[src/rtl/awgn_burst_channel.sv]
// Burst-noise channel: an LFSR-driven Markov state selects a per-state Q1.7 gain applied to AWGN samples.
// One-cycle latency from tick to noise_out/noise_valid; no backpressure, one sample per tick at full clock rate.
module awgn_burst_channel #(
   parameter int          NOISE_W       = 16,
   parameter int          STATE_W       = 2,
   parameter int          DWELL_W       = 16,
   parameter logic [15:0] SEED          = 16'hACE1,
   parameter int          DEFAULT_DWELL = 1000
) (
   input  logic               clk,
   input  logic               reset,
   input  logic               tick,
   input  logic [NOISE_W-1:0] noise_in,
   input  logic               cfg_we,
   input  logic [STATE_W-1:0] cfg_addr,
   input  logic [7:0]         cfg_gain,
   input  logic [DWELL_W-1:0] cfg_dwell,
   output logic [NOISE_W-1:0] noise_out,
   output logic               noise_valid,
   output logic [STATE_W-1:0] cur_state,
   output logic               state_change
);
   localparam int                 NUM_STATES = 2 ** STATE_W;
   localparam int                 PW         = NOISE_W + 9;
   localparam logic [15:0]        LFSR_INIT  = (SEED == 16'h0000) ? 16'hACE1 : SEED;
   localparam logic [DWELL_W-1:0] ONE        = DWELL_W'(1);
   localparam logic [DWELL_W-1:0] DEF_DWELL  = DWELL_W'(DEFAULT_DWELL);
   localparam logic [DWELL_W-1:0] DEF_CNT    = (DEF_DWELL == '0) ? '0 : DEF_DWELL - ONE;
   localparam logic signed [PW-1:0] SAT_MAX  = {{10{1'b0}}, {(NOISE_W-1){1'b1}}};
   localparam logic signed [PW-1:0] SAT_MIN  = {{10{1'b1}}, {(NOISE_W-1){1'b0}}};

   logic [7:0]         gain  [NUM_STATES];
   logic [DWELL_W-1:0] dwell [NUM_STATES];
   logic [DWELL_W-1:0] dwell_cnt;
   logic [15:0]        lfsr;

   logic signed [PW-1:0] noise_ext;
   logic signed [PW-1:0] gain_ext;
   logic signed [PW-1:0] prod;
   logic signed [PW-1:0] scaled;
   logic [NOISE_W-1:0]   noise_sat;
   logic [STATE_W-1:0]   next_state;
   logic [DWELL_W-1:0]   next_dwell;
   logic [DWELL_W-1:0]   entry_cnt;
   logic [15:0]          lfsr_next;

   always_comb begin
      noise_ext = {{9{noise_in[NOISE_W-1]}}, noise_in};
      gain_ext  = {{(NOISE_W+1){1'b0}}, gain[cur_state]};
      prod      = noise_ext * gain_ext;
      // Arithmetic shift gives floor division by 128 for negative products.
      scaled    = prod >>> 7;
      noise_sat = scaled[NOISE_W-1:0];
      if (scaled > SAT_MAX)
         noise_sat = SAT_MAX[NOISE_W-1:0];
      else if (scaled < SAT_MIN)
         noise_sat = SAT_MIN[NOISE_W-1:0];
   end

   always_comb begin
      next_state = lfsr[STATE_W-1:0];
      next_dwell = dwell[next_state];
      // A zero dwell behaves as a one-tick dwell.
      entry_cnt  = (next_dwell == '0) ? '0 : next_dwell - ONE;
      lfsr_next  = {1'b0, lfsr[15:1]} ^ (lfsr[0] ? 16'hB400 : 16'h0000);
   end

   always_ff @(posedge clk) begin
      if (reset) begin
         for (int i = 0; i < NUM_STATES; i++) begin
            gain[i]  <= 8'd128;
            dwell[i] <= DEF_DWELL;
         end
         cur_state    <= '0;
         dwell_cnt    <= DEF_CNT;
         lfsr         <= LFSR_INIT;
         noise_out    <= '0;
         noise_valid  <= 1'b0;
         state_change <= 1'b0;
      end else begin
         noise_valid  <= tick;
         state_change <= 1'b0;
         if (cfg_we) begin
            gain[cfg_addr]  <= cfg_gain;
            dwell[cfg_addr] <= cfg_dwell;
         end
         if (tick) begin
            noise_out <= noise_sat;
            lfsr      <= lfsr_next;
            if (dwell_cnt != '0) begin
               dwell_cnt <= dwell_cnt - ONE;
            end else begin
               cur_state    <= next_state;
               dwell_cnt    <= entry_cnt;
               state_change <= (next_state != cur_state);
            end
         end
      end
   end
endmodule

[config.mk]
export PLATFORM = ihp-sg13g2
export DESIGN_NAME = awgn_burst_channel
export DESIGN_NICKNAME = d
export VERILOG_FILES = /design/src/rtl/awgn_burst_channel.sv
export SDC_FILE = /design/constraint.sdc
export NUM_CORES = 1
export LEC_CHECK = 0
export CAP_MARGIN = 20
export CORE_MARGIN = 17
export CORE_UTILIZATION = 25
export CTS_CLUSTER_SIZE = 7
export DETAILED_ROUTE_END_ITERATION = 10
export DONT_BUFFER_PORTS = 1
export PLACE_DENSITY = 0.44
export SLEW_MARGIN = 40
export SYNTH_ARGS = -nofsm -noshare
export SYNTH_HDL_FRONTEND = slang
export SYNTH_SLANG_ARGS = --single-unit
[constraint.sdc]
create_clock -name clk -period 4.72 [get_ports clk]
set_clock_uncertainty 0.2 [all_clocks]
set_input_delay 0.236 -clock clk [delete_from_list [all_inputs] [get_ports clk]]
set_output_delay 0.236 -clock clk [all_outputs]
set_load 0.1 [all_outputs]
==> qor.yml, run 1 <==
status: "finished, violations left"
violations: "negative hold slack, max-fanout violations"
antenna_left: 0
crit_type: "reg2reg"
routedWlPerCell_um: 26.6
synth_area_um2: 25200
initial_utilization_pct: 25.4
placed_cell_area_um2: 25200
r2r_slack_ns: 0.50
tightest_slew_ns: 0.554
n_antenna_cell: 0
rsz0062_at_grt: "false"
max_slew_margin_pct: 77.9
hold_ws_ns: -0.00347
drc: 0
ys_types: 37
maxSlewViolCount: 0
crit_family: "simple AND/OR/NAND/NOR gates"
critPathSlowestCell: "or4_1"
final_util_pct: 28.6
r2r_cells: 23
crit_path_end_kind: "flop"
layout_setup_ws_ns: 0.496
yosysWarningCount: 1
fmax_mhz: 237
p_per_area_nw_per_um2: 161
grt_use_total_pct: 5.75
vias: 12800
synth_seq_cells: 152
io_pins: 66
synth-seq-area-share_pct: 29.5
cts_buffers: 49
clk_latency_ns: 0.30
dp_hpwl_um: 41700
cts_sinks: 152
drt-total-wl_um: 56200
gp_congestion: 0.468
wl_metal3_um: 28200
hold_viol: 1
peakVddDrop_mv: 2.45
nets: 2153
endpoint: "noise_out[8]$_SDFFE_PP0P_"
cp_data_required_time_ns: 4.68
drt_pass1_iterations: 4
post_route_cells_drive_above_1_share_pct: 3.69
die_area_um2: 124000
area_delta_synth_final_pct: 12.9
dieWidth_um: 352
placed_cells: 1964
io_buffers: 0
wl_metal4_um: 788
top_layer: "Metal4"
start_kind: "flop"
period_needed_ns: 4.22
path_clk_slew_ns: 0.02
cp.depth: 23
synthFlopType: "dfrbpq_1"
core_um2: 99500
first_iter_violations: 556
grt_pass1_wl_um: 84700
h-tree-depth: 5
crit_chain: "buf_4, buf_1, nor2b_1, a22oi_1, xnor2_1, mux2_1, or4_1, and4_1, nor4_2, xnor2_1, nor4_2, buf_2, nor3_1, a21oi_2, a221oi_1, a221oi_1, nand4_1, buf_2, nand3_1, a21o_2, or2_2, buf_1, a21o_1"
r2r_end: "noise_out[8]$_SDFFE_PP0P_"
crit_path_max_fanout: 8
wl_metal2_um: 27300
cp.buffers_inverters: 5
ctsLongestPathBuffers: 3
finalCritPeriodShare_pct: 89.5
place_ws_ns: 0.152
grt-ovfl-total: 0
num-fill-cells: 6826
grt_max_degree: 97
max_stage_delay_ns: 0.29
regArea_um2: 7450
tap-cell-count: 0
cts_tree: "done"
min_path_type: "in2reg"
leakage_nw: 4560
drv_fanout: 1
multi_input_area_um2: 15500
setup_tns_ns: 0
layoutNonFillerInstCount: 2113
setup_viol: 0
grt_pass1_vias: 12600
max_cap_violations: 0
arrival_ns: 4.19
cts_root_buf: "buf_16"
grt_antenna_before_repair: 0
final_cell_mix: "nand2_1 (269), o21ai_1 (197), tiehi (152)"
postSynthAreaPerCell_um2: 13.1
viasPerCell: 6.07
rows: 83
design_area_um2: 28500
final_common_cell: "nand2_1"
synth_cells: 1923
dieHeight_um: 352
-- kinds of logic (layout without fill, tap and decap cells) --
group	Yosys count	in the layout	share of synthesized area, %
AND/OR/NAND/NOR	742	742	24.6
XOR/XNOR	201	201	11.6
other	1	152	0.0288
AO/OA/AOI/OAI	484	484	19.3
flip-flops	152	152	29.5
multiplexers	53	53	5.72
buffers and inverters	290	329	9.24
-- routing by layer --
layer | GRT usage [%] | vias up
Metal5 | 0 | -
Metal3 | 10.6 | 182
Metal2 | 12.5 | 5827
Metal1 | - | 6827
Metal4 | 0 | 0
-- worst reg2reg max path, stage by stage, from the launching register on --
cell,delay (ns)
dfrbpq_2,0.25
buf_4,0.17
buf_1,0.15
nor2b_1,0.13
a22oi_1,0.24
xnor2_1,0.22
mux2_1,0.22
or4_1,0.29
and4_1,0.13
nor4_2,0.15
xnor2_1,0.24
nor4_2,0.09
buf_2,0.11
nor3_1,0.13
a21oi_2,0.11
a221oi_1,0.20
a221oi_1,0.15
nand4_1,0.07
buf_2,0.10
nand3_1,0.08
a21o_2,0.17
or2_2,0.19
buf_1,0.17
a21o_1,0.14
-- state kept, by name, summed over array words and instances, names as in the netlist, named ones only --
name	flops
dwell	64
dwell_cnt	16
state_change	1
cur_state	2
lfsr	16
noise_valid	1
noise_out	16
gain	32
-- cell type report --
| type | instances | area share (%) |
|---|---|---|
| multi-input combinational | 1480 | 54.3 |
| sequential | 152 | 26.1 |
| clock buffer | 49 | 7.80 |
| timing repair buffer | 186 | 6.11 |
| tie | 152 | 3.87 |
| inverter | 86 | 1.64 |
| clock inverter | 8 | 0.153 |
-- report_power, final --
part / total, mW / internal (mW) / switching [mW]
Combinational: 0.632 / 0.265 / 0.367
Sequential: 1.90 / 1.78 / 0.115
Clock: 2.07 / 1.51 / 0.556
Total: 4.59 / 3.55 / 1.04
-- metrics by stage --
| step | total power, mW | hold slack [ns] |
|---|---|---|
| 2_1_floorplan | 2.41 | 0.0758 |
| 3_3_place_gp | 2.48 | 0.0867 |
| 3_5_place_dp | 2.48 | 0.0905 |
| 4_1_cts | 4.62 | 0.0200 |
| 5_1_grt | 4.76 | 0.0298 |
| 6_report | 4.59 | -0.00347 |
-- cell usage after synthesis, types with 3 or more instances --
master	count	area (µm²)
inv_1	86	468
nand2b_1	96	871
or2_1	33	299
nand3_1	27	245
and3_1	5	63.5
a21o_1	34	432
a22oi_1	95	1030
a21oi_2	3	43.5
mux4_1	24	914
buf_4	11	160
buf_1	154	1120
buf_8	11	259
xor2_1	54	784
or3_1	7	88.9
nor4_1	6	65.3
nor2b_1	40	363
nand3b_1	7	88.9
nand4_1	23	250
a21oi_1	122	1110
nor4_2	3	65.3
buf_2	26	236
xnor2_1	147	2130
and2_1	59	535
nor3_1	47	426
a221oi_1	32	464
o21ai_1	197	1790
mux2_1	27	490
nand2_1	270	1960
nor2_1	115	835
dfrbpq_1	152	7450
-- worst min path at each step --
stage | cells after the start | end | from
finish | 4 | state_change$_SDFF_PP0_ | tick
global route | 5 | noise_out[4]$_SDFFE_PP0P_ | tick
CTS | 3 | dwell[3][3]$_DFFE_PP_ | cfg_we
detailed placement | 2 | dwell[1][4]$_SDFFCE_PN0P_ | dwell[1][4]$_SDFFCE_PN0P_
global placement | 2 | dwell[1][4]$_SDFFCE_PN0P_ | dwell[1][4]$_SDFFCE_PN0P_
floorplan | 2 | dwell[3][3]$_DFFE_PP_ | dwell[3][3]$_DFFE_PP_
-- timing repair --
item / in CTS / in global routing
hold endpoints to repair: 124 / 0
setup buffers: 0 / 26
endpoints found under the setup margin: 0 / 15
hold buffers: 38 / 0
resized for setup: 0 / 6
No activity file was read; power rests on OpenSTA's default activity.
==> run 2, diff against run 1 <==
--- a/config.mk
+++ b/config.mk
@@ -6,12 +6,13 @@
 export NUM_CORES = 1
 export LEC_CHECK = 0
 export CAP_MARGIN = 20
+export CORE_ASPECT_RATIO = 0.9
 export CORE_MARGIN = 17
 export CORE_UTILIZATION = 25
 export CTS_CLUSTER_SIZE = 7
 export DETAILED_ROUTE_END_ITERATION = 10
 export DONT_BUFFER_PORTS = 1
-export PLACE_DENSITY = 0.44
+export PLACE_DENSITY_LB_ADDON = 0.25
 export SLEW_MARGIN = 40
 export SYNTH_ARGS = -nofsm -noshare
 export SYNTH_HDL_FRONTEND = slang
==> qor.yml, run 2 (same netlist as run 1, synthesis figures left out) <==
status: "finished, violations left"  # unchanged
violations: "max-fanout violations"  # was negative hold slack, max-fanout violations
placed_cell_area_um2: 25200  # about the same
top_register: "dwell"  # unchanged
period_needed_ns: 4.31  # was 4.22 ns
hold_depth: 5  # was 4
tightest_slew_ns: 0.526  # was 0.554 ns
r2r_end: "noise_out[5]$_SDFFE_PP0P_"  # was noise_out[8]$_SDFFE_PP0P_
crit_path_max_fanout: 7  # was 8
swShare_pct: 22.5  # was 22.6%
cts_root_buf: "buf_16"  # unchanged
start_kind: "flop"  # unchanged
first_iter_violations: 620  # was 556
nets: 2144  # was 2,153
h-tree-depth: 5  # unchanged
vias: 12900  # was 12,800
grt_pass1_vias: 13000  # was 12,600
drc: 0  # unchanged
max_cap_violations: 0  # unchanged
crit_path_end_kind: "flop"  # unchanged
leakage_nw: 4600  # was 4560 nW
p_per_area_nw_per_um2: 161  # about the same
design_area_um2: 28400  # was 28,500 µm²
initial_utilization_pct: 25.3  # was 25.4%
crit_type: "reg2reg"  # unchanged
arrival_ns: 4.28  # was 4.19 ns
grt_antenna_before_repair: 0  # unchanged
clock_power_share_pct: 44.9  # was 45.0%
cts_buffers: 49  # unchanged
post_route_cells_drive_above_1_share_pct: 3.18  # was 3.69%
rsz0062_at_grt: "false"  # unchanged
final_cell_mix: "nand2_1 (270), o21ai_1 (197), tiehi (152)"  # was nand2_1 (269), o21ai_1 (197), tiehi (152)
path_clk_slew_ns: 0.02  # about the same
gp_congestion: 0.465  # was 0.468
dieWidth_um: 369  # was 352 µm
reg.largest.list: "dwell (64), gain (32)"  # unchanged
cp.buffers_inverters: 3  # was 5
max_slew_margin_pct: 79.0  # was 77.9%
critPathSlowestCell: "dfrbpq_2"  # was or4_1
viasPerCell: 6.14  # was 6.07
hp-start: "tick"  # unchanged
crit_chain: "buf_1, buf_1, nor2b_1, a22oi_1, xnor2_1, mux2_1, nor4_1, a21oi_1, nor4_2, xnor2_1, nor4_2, nor3_1, a21oi_2, nand4_1, a221oi_1, nand4_1, nand3_1, a21o_2, or2_2, buf_1, a21o_1"  # was buf_4, buf_1, nor2b_1, a22oi_1, xnor2_1, mux2_1, or4_1, and4_1, nor4_2, xnor2_1, nor4_2, buf_2, nor3_1, a21oi_2, a221oi_1, a221oi_1, nand4_1, buf_2, nand3_1, a21o_2, or2_2, buf_1, a21o_1
min_path_type: "in2reg"  # unchanged
largest_reg_flops: 64  # unchanged
dieHeight_um: 335  # was 352 µm
p_int_mw: 3.55  # about the same
fmax_mhz: 232  # was 237 MHz
hold_viol: 0  # was 1
cts_tree: "done"  # unchanged
setup_viol: 0  # unchanged
crit_family: "simple AND/OR/NAND/NOR gates"  # unchanged
power_mw: 4.58  # was 4.59 mW
drv_fanout: 1  # unchanged
pwr-share-comb_pct: 13.6  # was 13.7%
die_area_um2: 124000  # about the same
drt-total-wl_um: 55700  # was 56,200 µm
rows: 79  # was 83
seq_power_share_pct: 41.5  # was 41.3%
min_to: "noise_out[3]$_SDFFE_PP0P_"  # was state_change$_SDFF_PP0_
io_buffers: 0  # unchanged
p_sw_mw: 1.03  # was 1.04 mW
drt_pass1_iterations: 4  # unchanged
grt_max_degree: 100  # was 97
ctsLongestPathBuffers: 3  # unchanged
cts_sinks: 152  # unchanged
num-fill-cells: 6792  # was 6,826
dp_hpwl_um: 42100  # was 41,700 µm
hold_ws_ns: 0.0591  # was -0.00347 ns
final_common_cell: "nand2_1"  # unchanged
finalCritPeriodShare_pct: 91.4  # was 89.5%
antenna_left: 0  # unchanged
grt_use_total_pct: 5.73  # was 5.75%
r2r_cells: 21  # was 23
n_antenna_cell: 0  # unchanged
r2r_slack_ns: 0.41  # was 0.50 ns
clk_latency_ns: 0.30  # about the same
grt-ovfl-total: 0  # unchanged
max_stage_delay_ns: 0.28  # was 0.29 ns
crit_top_cell: "buf_1"
maxSlewViolCount: 0  # unchanged
area_delta_synth_final_pct: 12.7  # was 12.9%
tap-cell-count: 0  # unchanged
io_pins: 66  # unchanged
cp_data_required_time_ns: 4.69  # was 4.68 ns
peakVddDrop_mv: 2.78  # was 2.45 mV
setup_tns_ns: 0  # unchanged
core_um2: 99900  # was 99,500 µm²
grt_pass1_wl_um: 85700  # was 84,700 µm
routedWlPerCell_um: 26.5  # was 26.6 µm
-- run 2: final cells by class --
type | instances | area, µm² | share of cell area [%]
Clock inverter | 8 | 43.5 | 0.153
Inverter | 86 | 468 | 1.65
Multi-Input combinational cell | 1480 | 15500 | 54.4
Sequential cell | 152 | 7450 | 26.2
Tie cell | 152 | 1100 | 3.88
Clock buffer | 49 | 2220 | 7.81
Timing Repair Buffer | 177 | 1700 | 5.98
-- run 2: worst max path at each step --
stage / startpoint / endpoint / cells after the start / slack [ns]
after floorplan: flop / noise_out[11]$_SDFFE_PP0P_ / 29 / 1.09
after global placement: flop / noise_out[7]$_SDFFE_PP0P_ / 22 / 0.38
after detailed placement: flop / noise_out[3]$_SDFFE_PP0P_ / 22 / 0.22
after CTS: flop / noise_out[5]$_SDFFE_PP0P_ / 22 / 0.24
after global routing: flop / noise_out[5]$_SDFFE_PP0P_ / 24 / 0.006
final: flop / noise_out[5]$_SDFFE_PP0P_ / 21 / 0.41
-- run 2: per-layer routing --
layer / wire (µm) / part of all wire, % / GRT usage, %
Metal2: 29900 / 54 / 13.7
Metal3: 24600 / 44 / 9.54
Metal4: 1240 / 2.2 / 0.0651
Metal5: 11 / 0.020 / 0
-- run 2: worst min-delay path: stages --
cell	delay (ns)
nand2b_1	0.04
inv_1	0.05
o21ai_1	0.04
a21oi_1	0.03
a21o_1	0.11
-- run 2: stage by stage --
stage,utilization [%],setup slack (ns),instances
after detailed placement,25.2,0.223,1970
after CTS,28.2,0.242,2067
final,28.5,0.405,2104
after global placement,25.2,0.383,1970
after global routing,28.5,0.00610,2104
after floorplan,-,1.09,2074
-- run 2: power groups by stage --
stage | logic, mW | registers, mW | clock network [mW]
CTS | 0.620 | 1.91 | 2.07
finish | 0.623 | 1.90 | 2.06
global route | 0.696 | 1.91 | 2.14
floorplan | 0.521 | 1.89 | 0
detailed placement | 0.572 | 1.92 | 0
global placement | 0.564 | 1.92 | 0
-- run 2: repair_timing --
| item | in CTS | in global routing |
|---|---|---|
| resized for setup | 0 | 2 |
| endpoints found under the setup margin | 0 | 15 |
| hold endpoints to repair | 150 | 7 |
| setup buffers | 0 | 5 |
| hold buffers | 40 | 3 |
==> run 3, diff against run 2 <==
--- a/config.mk
+++ b/config.mk
@@ -8,7 +8,7 @@
 export CAP_MARGIN = 20
 export CORE_ASPECT_RATIO = 0.9
 export CORE_MARGIN = 17
-export CORE_UTILIZATION = 25
+export CORE_UTILIZATION = 28
 export CTS_CLUSTER_SIZE = 7
 export DETAILED_ROUTE_END_ITERATION = 10
 export DONT_BUFFER_PORTS = 1
==> qor.yml, run 3 (same netlist as run 1, synthesis figures left out) <==
grt_antenna_before_repair: 0  # unchanged
nets: 2136  # was 2,144
grt_pass1_vias: 12700  # was 13,000
r2r_end: "noise_out[8]$_SDFFE_PP0P_"  # was noise_out[5]$_SDFFE_PP0P_
p_int_mw: 3.55  # about the same
layout_setup_ws_ns: 0.393  # was 0.405 ns
endpoint: "noise_out[8]$_SDFFE_PP0P_"  # was noise_out[5]$_SDFFE_PP0P_
clk_latency_ns: 0.29  # was 0.30 ns
io_buffers: 0  # unchanged
cts_buffers: 49  # unchanged
grt_pass1_wl_um: 84000  # was 85,700 µm
routedWlPerCell_um: 26.0  # was 26.5 µm
rsz0062_at_grt: "false"  # unchanged
grt_max_degree: 101  # was 100
final_common_cell: "nand2_1"  # unchanged
cp_data_required_time_ns: 4.69  # about the same
fmax_mhz: 231  # was 232 MHz
gp_congestion: 0.472  # was 0.465
layoutNonFillerInstCount: 2096  # was 2,104
path_clk_slew_ns: 0.02  # about the same
drt_pass1_iterations: 5  # was 4
max_cap_violations: 0  # unchanged
seq_power_share_pct: 41.4  # was 41.5%
dieWidth_um: 350  # was 369 µm
finalCritPeriodShare_pct: 91.7  # was 91.4%
r2r_slack_ns: 0.39  # was 0.41 ns
cts_sinks: 152  # unchanged
vias: 12800  # was 12,900
dieHeight_um: 319  # was 335 µm
crit_type: "reg2reg"  # unchanged
viasPerCell: 6.10  # was 6.14
pwr-share-comb_pct: 13.5  # was 13.6%
status: "finished, violations left"  # unchanged
dp_hpwl_um: 40600  # was 42,100 µm
maxSlewViolCount: 0  # unchanged
max_slew_margin_pct: 79.8  # was 79.0%
p_sw_mw: 1.04  # was 1.03 mW
power_mw: 4.59  # was 4.58 mW
setup_viol: 0  # unchanged
area_delta_synth_final_pct: 12.3  # was 12.7%
rows: 74  # was 79
core_um2: 88300  # was 99,900 µm²
r2r_cells: 24  # was 21
top_layer: "Metal5"  # unchanged
die_area_um2: 112000  # was 124,000 µm²
cts_root_buf: "buf_16"  # unchanged
wl_metal3_um: 24200  # was 24,600 µm
start_kind: "flop"  # unchanged
ctsLongestPathBuffers: 3  # unchanged
final_cell_mix: "nand2_1 (270), o21ai_1 (197), dfrbpq_1 (152), tiehi (152), xnor2_1 (147)"  # was nand2_1 (270), o21ai_1 (197), tiehi (152)
post_route_cells_drive_above_1_share_pct: 3.24  # was 3.18%
drt-total-wl_um: 54600  # was 55,700 µm
reg.largest.list: "dwell (64), gain (32)"  # unchanged
swShare_pct: 22.7  # was 22.5%
crit_path_max_fanout: 8  # was 7
antenna_left: 0  # unchanged
place_ws_ns: 0.280  # was 0.223 ns
p_per_area_nw_per_um2: 162  # was 161 nW/µm²
min_path_type: "in2reg"  # unchanged
drc: 0  # unchanged
n_antenna_cell: 0  # unchanged
violations: "max-fanout violations"  # unchanged
h-tree-depth: 5  # unchanged
tightest_slew_ns: 0.505  # was 0.526 ns
drv_fanout: 1  # unchanged
clock_power_share_pct: 45.1  # was 44.9%
cts_tree: "done"  # unchanged
placed_cells: 1956  # was 1,970
top_register: "dwell"  # unchanged
setup_tns_ns: 0  # unchanged
wl_metal4_um: 1040  # was 1240 µm
period_needed_ns: 4.33  # was 4.31 ns
arrival_ns: 4.29  # was 4.28 ns
grt-ovfl-total: 0  # unchanged
leakage_nw: 3890  # was 4600 nW
tap-cell-count: 0  # unchanged
crit_path_end_kind: "flop"  # unchanged
hold_viol: 0  # unchanged
initial_utilization_pct: 28.6  # was 25.3%
largest_reg_flops: 64  # unchanged
peakVddDrop_mv: 2.39  # was 2.78 mV
grt_use_total_pct: 6.16  # was 5.73%
first_iter_violations: 650  # was 620
io_pins: 66  # unchanged
wl_metal2_um: 29300  # was 29,900 µm
[run 3: changes by cell type in the layout (fill, tap and decap cells not counted), sizes merged]
| cell | delta |
|---|---|
| dlygate4sd3 | -6 |
| buf | -2 |
[run 3: worst min-delay path by stage]
stage / from / end / slack, ns / cells past startpoint
2_1_floorplan: dwell[3][3]$_DFFE_PP_ / dwell[3][3]$_DFFE_PP_ / 0.08 / 2
3_3_place_gp: lfsr[15]$_SDFFE_PP1P_ / lfsr[14]$_SDFFE_PP0P_ / 0.09 / 2
3_5_place_dp: lfsr[15]$_SDFFE_PP1P_ / lfsr[14]$_SDFFE_PP0P_ / 0.09 / 2
4_1_cts: reset / dwell[0][2]$_SDFFCE_PN0P_ / 0.01 / 4
5_1_grt: noise_in[15] / noise_out[15]$_SDFFE_PP0P_ / 0.02 / 3
6_report: noise_in[15] / noise_out[15]$_SDFFE_PP0P_ / 0.03 / 3
[run 3: repair_timing]
action                     4_1_cts  5_1_grt
setup buffers                    0       18
hold endpoints to repair       139        0
setup endpoints to repair        0       14
gates resized for setup          0        1
hold buffers                    37        0
[run 3: cell type report]
| type | instances | area, µm² |
|---|---|---|
| Fill cell | 5887 | 60000 |
| Multi-Input combinational cell | 1480 | 15500 |
| Sequential cell | 152 | 7450 |
| Clock buffer | 49 | 2220 |
| Timing Repair Buffer | 169 | 1600 |
| Tie cell | 152 | 1100 |
| Inverter | 86 | 468 |
| Clock inverter | 8 | 43.5 |
[run 3: power by group through the flow]
stage               clock network (mW)  registers [mW]  logic, mW
finish                            2.07            1.90      0.620
global route                      2.15            1.91      0.696
CTS                               2.08            1.90      0.618
detailed placement                   0            1.92      0.568
global placement                     0            1.92      0.560
floorplan                            0            1.89      0.521
[run 3: per-stage QoR]
| step | hold slack, ns | utilization (%) | instance area, µm² |
|---|---|---|---|
| floorplan | 0.0758 | - | 26300 |
| global placement | 0.0861 | 28.4 | 25100 |
| detailed placement | 0.0891 | 28.4 | 25100 |
| CTS | 0.0133 | 31.7 | 28000 |
| global route | 0.0184 | 32.1 | 28300 |
| finish | 0.0331 | 32.1 | 28300 |
[run 3: metal layers]
| metal | up-vias | track usage [%] |
|---|---|---|
| Metal5 | - | 0 |
| Metal4 | 2 | 0 |
| Metal3 | 191 | 10.1 |
| Metal2 | 5801 | 15.0 |
| Metal1 | 6799 | - |
[run 3: critical path, cell delays in order, from the launching register on]
cell and delay [ns]:
dfrbpq_1 0.28, buf_2 0.20, mux4_1 0.17, buf_1 0.17, buf_1 0.20, a22oi_1 0.13
o21ai_1 0.21, xnor2_1 0.15, xnor2_1 0.12, xnor2_1 0.12, xor2_1 0.18, xnor2_1 0.18
xor2_1 0.24, nand2b_1 0.10, a221oi_1 0.28, nand2b_1 0.14, nand4_1 0.12, a221oi_1 0.17
nand4_1 0.13, buf_2 0.12, a21oi_1 0.08, a21o_2 0.12, or2_2 0.12, buf_1 0.15
a21o_1 0.14
